File: src/rtl/rv32i_types.sv
// Shared RV32I pipeline types: fetch FSM encoding and the canonical NOP.
package rv32i_types;

    localparam int unsigned XLEN     = 32;
    localparam logic [XLEN-1:0] NOP_INST = 32'h0000_0013;

    typedef enum logic [1:0] {
        FETCH   = 2'd0,
        HOLD    = 2'd1,
        DISCARD = 2'd2
    } fetch_state_t;

endpackage

File: src/rtl/fetch_hold_buf.sv
// Holds a fetched instruction while IF/ID is stalled; resets and clears to NOP.
module fetch_hold_buf
    import rv32i_types::*;
(
    input  logic            clk,
    input  logic            rst_n,
    input  logic            load_i,
    input  logic            clear_i,
    input  logic [XLEN-1:0] data_i,
    output logic [XLEN-1:0] data_o
);

    logic [XLEN-1:0] buf_q;
    logic [XLEN-1:0] buf_d;

    always_comb begin
        buf_d = buf_q;
        if (load_i) begin
            buf_d = data_i;
        end else if (clear_i) begin
            buf_d = NOP_INST;
        end
    end

    always_ff @(posedge clk or negedge rst_n) begin
        if (!rst_n) begin
            buf_q <= NOP_INST;
        end else begin
            buf_q <= buf_d;
        end
    end

    assign data_o = buf_q;

endmodule

File: src/rtl/if_fetch_unit.sv
// Fetch-stage PC generator and I-cache requester with stall hold and redirect squash.
module if_fetch_unit
    import rv32i_types::*;
#(
    parameter logic [31:0] RESET_PC = 32'h0000_0060
) (
    input  logic            clk,
    input  logic            rst,
    input  logic            stall,
    input  logic            true_branch,
    input  logic [XLEN-1:0] branch_pc,
    input  logic            inst_mem_resp,
    input  logic [XLEN-1:0] inst_mem_rdata,
    output logic            inst_mem_read,
    output logic [XLEN-1:0] inst_mem_address,
    output logic [XLEN-1:0] IF_inst,
    output logic [XLEN-1:0] IF_pc,
    output logic            IF_valid
);

    fetch_state_t    state_q, state_d;
    logic [XLEN-1:0] pc_q, pc_d;
    logic [XLEN-1:0] pend_q, pend_d;
    logic            active_q;
    logic            buf_load;
    logic            buf_clear;
    logic            valid_c;
    logic            read_c;
    logic [XLEN-1:0] buf_inst;

    fetch_hold_buf u_hold_buf (
        .clk     (clk),
        .rst_n   (rst),
        .load_i  (buf_load),
        .clear_i (buf_clear),
        .data_i  (inst_mem_rdata),
        .data_o  (buf_inst)
    );

    // Next-state and pass-through outputs; nothing issues until the cycle after reset release.
    always_comb begin
        state_d   = state_q;
        pc_d      = pc_q;
        pend_d    = pend_q;
        buf_load  = 1'b0;
        buf_clear = 1'b0;
        valid_c   = 1'b0;
        read_c    = 1'b0;
        if (active_q) begin
            case (state_q)
                FETCH: begin
                    read_c = 1'b1;
                    if (inst_mem_resp) begin
                        if (true_branch) begin
                            pc_d = branch_pc;
                        end else begin
                            valid_c = 1'b1;
                            if (stall) begin
                                buf_load = 1'b1;
                                state_d  = HOLD;
                            end else begin
                                pc_d = pc_q + 32'd4;
                            end
                        end
                    end else if (true_branch) begin
                        pend_d  = branch_pc;
                        state_d = DISCARD;
                    end
                end
                HOLD: begin
                    valid_c = !true_branch;
                    if (true_branch) begin
                        pc_d      = branch_pc;
                        buf_clear = 1'b1;
                        state_d   = FETCH;
                    end else if (!stall) begin
                        pc_d      = pc_q + 32'd4;
                        buf_clear = 1'b1;
                        state_d   = FETCH;
                    end
                end
                DISCARD: begin
                    read_c = 1'b1;
                    if (true_branch) begin
                        pend_d = branch_pc;
                    end
                    // Stale read must complete before the address may move.
                    if (inst_mem_resp) begin
                        pc_d    = true_branch ? branch_pc : pend_q;
                        state_d = FETCH;
                    end
                end
                default: begin
                    state_d = FETCH;
                end
            endcase
        end
    end

    always_ff @(posedge clk or negedge rst) begin
        if (!rst) begin
            state_q  <= FETCH;
            pc_q     <= RESET_PC;
            pend_q   <= '0;
            active_q <= 1'b0;
        end else begin
            state_q  <= state_d;
            pc_q     <= pc_d;
            pend_q   <= pend_d;
            active_q <= 1'b1;
        end
    end

    assign inst_mem_read    = read_c;
    assign inst_mem_address = {pc_q[XLEN-1:2], 2'b00};
    assign IF_valid         = valid_c;
    assign IF_pc            = pc_q;
    assign IF_inst          = !valid_c          ? NOP_INST :
                              (state_q == HOLD) ? buf_inst : inst_mem_rdata;

endmodule
File: config.mk
export PLATFORM = asap7
export DESIGN_NAME = if_fetch_unit
export DESIGN_NICKNAME = d
export VERILOG_FILES = /design/src/rtl/rv32i_types.sv /design/src/rtl/fetch_hold_buf.sv /design/src/rtl/if_fetch_unit.sv
export SDC_FILE = /design/constraint.sdc
export NUM_CORES = 1
export LEC_CHECK = 0
export ABC_CLOCK_PERIOD_IN_PS = 530
export BUFFER_PORTS_ARGS = -buffer_cell BUFx2_ASAP7_75t_R
export CAP_MARGIN = 5
export CORE_MARGIN = 2
export CORE_UTILIZATION = 25
export CORNER = TC
export CTS_BUF_LIST = BUFx8_ASAP7_75t_R
export DETAILED_ROUTE_END_ITERATION = 16
export PLACE_DENSITY = 0.52
export SLEW_MARGIN = 20
export SYNTH_ARGS = -nofsm -noshare
export SYNTH_HDL_FRONTEND = slang
export SYNTH_SLANG_ARGS = --single-unit
export TNS_END_PERCENT = 5
File: constraint.sdc
# times in ps, capacitances in fF
create_clock -name clk -period 530 [get_ports clk]
set_input_delay 53 -clock clk [delete_from_list [all_inputs] [get_ports clk]]
set_output_delay 53 -clock clk [all_outputs]
set_load 3 [all_outputs]
Yosys cells after proc, flatten, opt, wreduce, memory -nomap -nowiden
Index checks and enable logic that the tools add are counted.
{ "totals": {"n_memories": 0, "elab_cells": 59, "inputBits": 69, "latchBits": 0, "reg_bits": 99, "ramBits": 0, "romBits": 0} }
{ "op_classes": {"n_addsub": 1, "div_mod_pow": 0, "bitwise_logic": 0, "multipliers": 0, "reduce_logical": 9, "eq_ne": 9, "shifts": 0, "muxes": 35, "order_cmp": 0} }
{ "ops": {"columns": ["op", "n"], "rows": [
  ["$mux 32", 10],
  ["$pmux 32 s3", 1],
  ["$pmux 32 s2", 1],
  ["$add 32x3->32 const B", 1],
  ["$mux 1", 14],
  ["$mux 2", 7],
  ["$ne 3x3->1 const B", 4],
  ["$ne 2x2->1 const B", 3],
  ["$pmux 2 s3", 1],
  ["$reduce_and 6->1", 1],
  ["$reduce_and 4->1", 1],
  ["$reduce_bool 2->1", 2],
  ["$reduce_and 3->1", 1],
  ["$reduce_bool 3->1", 1],
  ["$eq 2x1->1 const B", 1],
  ["$eq 2x2->1 const B", 1],
  ["$logic_not 2->1", 1],
  ["$pmux 1 s2", 1],
  ["$reduce_or 2->1", 1],
  ["$logic_not 1->1", 1]
]} }

Longest topological paths before layout
{ "depth": {"depth_word": 6, "mapped_depth": 8, "ltp_nobuf": 5} }

Modules after synthesis
A second synthesis with hierarchy kept.
{ "hier_totals": {"cells_unflattened": 739, "hier_area_um2": 94.770} }
{ "by_module_without_submodules": {"columns": ["module", "area_each_um2", "cells_per_inst", "n_inst"], "rows": [
  ["if_fetch_unit", 72.565, 600, 1],
  ["fetch_hold_buf", 22.205, 139, 1]
]} }

Worst setup path after synthesis
No wires, ideal clock.
{ "synth_timing": {"path_type": "reg-to-reg", "start": "register pc_q[2] (netlist: IF_pc[2])", "end": "register pc_q[30] (netlist: IF_pc[30])", "n_path_buf": 1, "setup_time_ps": 27.8, "slack_ps": 211.9, "t_arrival_ps": 290.3, "stages_incl_launch_ff": 7, "required_ps": 502.2, "cell_sequence": "DFFASRHQNx1 -> OR5x1 -> OR3x1 -> BUFx6f -> OR5x1 -> OA31x2 -> OAI22x1"} }
{ "synth_via": {"elab_chain_cells": 5} }
{ "synth_rtl": {"columns": ["element", "line_no", "source"], "rows": [
  ["from (decl)", "if_fetch_unit.sv:22", "logic [XLEN-1:0] pc_q, pc_d;"],
  ["from (signal assigned)", "if_fetch_unit.sv:108", "pc_q <= pc_d;"],
  ["$add 32x3->32 (*)", "if_fetch_unit.sv:62, if_fetch_unit.sv:77", null],
  ["$mux 32 (*)", "if_fetch_unit.sv:58, if_fetch_unit.sv:76", null],
  ["$mux 32 (*)", "if_fetch_unit.sv:72", "if (true_branch) begin"],
  ["$mux 32", "if_fetch_unit.sv:53", "if (inst_mem_resp) begin"],
  ["$pmux 32 s3 (*)", "if_fetch_unit.sv:50", "case (state_q)"]
]} }
Every way passes the cells marked *; elsewhere a longest branch is shown, timed or not. The select of a mux whose other input is x is not followed.
A chain may end at the register's enable or synchronous reset.

Worst setup path in the final report
{ "layout_timing": {"start": "register state_q[0]", "end": "output port IF_inst[4]"} }
{ "layout_via": {"elab_chain_cells": 4} }
{ "layout_rtl": {"columns": ["element", "line_no", "source"], "rows": [
  ["from (decl)", "if_fetch_unit.sv:21", "fetch_state_t state_q, state_d;"],
  ["from (signal assigned)", "if_fetch_unit.sv:107", "state_q <= state_d;"],
  ["$eq 2x1->1 / $logic_not 2->1 (equally long branches)", "if_fetch_unit.sv:50, if_fetch_unit.sv:119", null],
  ["$pmux 1 s2", "if_fetch_unit.sv:50", null],
  ["$mux 1", "if_fetch_unit.sv:49", "if (active_q) begin"],
  ["$mux 32 (*)", "if_fetch_unit.sv:118", "assign IF_inst = !valid_c ? NOP_INST :"],
  ["to (decl)", "if_fetch_unit.sv:16", "output logic [XLEN-1:0] IF_inst,"]
]} }
Every way passes the cells marked *; elsewhere a longest branch is shown, timed or not.

==> impl_metrics.toml <==
[detailed_routing]
antenna_left = 0
drcViolationCount = 0
wl_m3_um = 1100
drtIter0Drc = 127
m2_length_um = 1080
avgViaCountPerCell = 6.97
num_vias = 7237
firstDrtPassIters = 4
totalWireLength_um = 2570
routedWlPerCell_um = 2.47
wl_m4_um = 237

[setup_path]
cp.required_ps = 477
crit_type = "reg2out"
arrival_ps = 396
ff2ff_path_depth = 6
startpoint_type = "flop"
crit_path_end_kind = "primary output"
cp_max_fo = 33

[yosys]
ys.flop_type = "DFFASRHQNx1"
yosysMostFrequentCell = "DFFASRHQNx1"
synth_area_leaders = "DFFASRHQNx1 41%, AO21x1 8.7%, BUFx2 6.4%, AO22x1 5.8%, OA21x2 4.5%"
synthCells = 696
async_reset_ff_frac = 1.00
yosys_warnings = 1
synth_top_area_frac = 0.413
synth_top_area_cell = "DFFASRHQNx1"
yosysSeqAreaShare = 0.413
avgSynthCellArea_sq_um = 0.130
ys_ff_latch = 99
synth_area_sq_um = 90.8
synth_cell_types = 35
synthTopCellsByCount = "99 x DFFASRHQNx1, 90 x AO21x1, 84 x INVx1, 80 x BUFx2"

[place]
hpwl_um = 1920
gp_congestion = 0.547
portBuffers = 164
place_area_sq_um = 106
dp.cells = 1023

[clocking]
cts_root_buf = "BUFx8"
cts_resized = 0
path_clk_slew_ps = 22
cts_htree_levels = 3
clock-sinks = 99
clockBufferDepth = 2
cts_made_buffers = 9
postCtsSetupBuffers = 0
cts-hold-fix-buffers = 0
insertion_delay_ps = 60
cts_tree = "done"

[pwr]
p_per_area_nw_per_um2 = 7330
max-vdd-ir-drop_uv = 1570
p_leak_nw = 71.9
p_total_w = 0.000793

[floorplanning]
die_h_um = 23.1
start_util = 0.257
die_area_sq_um = 532
die_x_um = 23.1
fp.coreArea_sq_um = 353
rows = 69
pin_count = 167

[timing]
hold_viol_final = 0
tightest_slew_ps = 230
min_period_ps = 449
fin_skew_ps = 6.16
rsz0062_at_grt = "false"
relSlewSlack = 0.282
slew_viol_final = 0
finalSetupTns_ps = 0
min_period_over_period = 0.848
max_freq_mhz = 2230
finalSetupViolCount = 0

[global_routing]
overflow = 0
track_usage = 0.0565
grt_max_degree = 55
grt_pass1_wl_um = 3800
grt_pass1_vias = 6261

[run_status]
status = "finished, final reports clean"

[layout]
multiInputGateArea_sq_um = 43.2
fin_cells = 1039
fill_cells = 1756
final_nets = 965
area_growth_pct = 19.1
finish.utilization = 0.306
antennaDiodeCount = 0
seqCellArea_sq_um = 37.5
final_area_sq_um = 108
drive_above_1_share = 0.329

[hold_path]
hold_class = "in2async"

[run]
cap_violations = 0
-- logic make-up (layout without fill, tap and decap cells) --
group | Yosys count | count (layout) | share of synthesized area
and+or+nand+nor | 194 | 194 | 0.194
AOI/OAI and AO/OA | 233 | 233 | 0.281
buffers and inverters | 168 | 273 | 0.110
DFF | 99 | 99 | 0.413
other | 2 | 102 | 0.000963
-- layout by cell type, fill, tap and decap left out, drive strengths merged --
master	synthesis	routed
OAI21	7	7
DFFASRHQN	99	99
OA21	40	40
INV	84	90
TIELO	1	2
OR3	12	12
OA22	3	3
AND4	2	2
AO32	2	2
OA211	15	15
CKINVDC	0	1
AND3	38	38
NOR2	36	36
AO221	4	4
AOI21	12	12
NOR3	2	2
AO21	90	90
OA31	1	1
OAI22	3	3
BUF	84	182
OR5	8	8
OR2	7	7
AO22	40	40
AO211	1	1
OA33	1	1
NAND2	35	35
OR4	15	15
TIEHI	1	100
AOI22	12	12
AND5	1	1
AOI211	2	2
AND2	38	38
-- through the flow --
stage | hold slack, ps | setup slack, ps
floorplan | 26.3 | 212
global placement | 57.0 | 124
detailed placement | 58.6 | 119
CTS | 10.8 | 69.2
global route | 0.750 | 54.9
finish | 1.94 | 80.6
-- registers in the layout, indices dropped and copies added, names as in the netlist --
name	cells
pend_q	32
active_q	1
IF_pc	32
state_q	2
u_hold_buf.data_o	32
-- worst max-delay path, stage by stage, from the launching register on --
cell and delay (ps):
DFFASRHQNx1 91, INVx1 22, OA21x2 29, AND3x1 72, OA211x2 82, INVx1 10
BUFx2 23
-- layer usage --
layer | part of all wire | vias to the layer above | track usage
M6 | 0 | 0 | 0
M2 | 0.42 | 4061 | 0.131
M7 | 0 | - | 0
M3 | 0.43 | 400 | 0.0992
M1 | - | 2657 | -
M5 | 0.060 | 2 | 0.0242
M4 | 0.092 | 117 | 0.0240
-- power breakdown --
part           total [W]  internal (W)  leakage (nW)  switching, W
sequential      0.000318      0.000265          17.2     0.0000528
combinational   0.000323      0.000141          51.8      0.000182
clock           0.000153     0.0000649          2.89     0.0000878
-- final timing paths --
check                      slack, ps              start               endpoint
setup / recovery                  81         state_q[0]             IF_inst[4]
hold / removal                     2                rst             pend_q[14]
max in group asynchronous        406                rst   u_hold_buf.data_o[4]
min in group clk                  16  inst_mem_rdata[1]   u_hold_buf.data_o[1]
hold reg to reg                   58         pend_q[23]             pend_q[23]
setup reg to reg                 131           active_q  u_hold_buf.data_o[10]
-- final cells by class --
| cell class | instances | area share |
|---|---|---|
| Inverter | 84 | 0.0340 |
| Clock buffer | 9 | 0.0146 |
| Sequential cell | 99 | 0.347 |
| Clock inverter | 7 | 0.00782 |
| Timing Repair Buffer | 173 | 0.119 |
| Tie cell | 102 | 0.0412 |
| Multi-Input combinational cell | 427 | 0.399 |
| Tap cell | 138 | 0.0372 |
(Power assumes the default switching activity.)
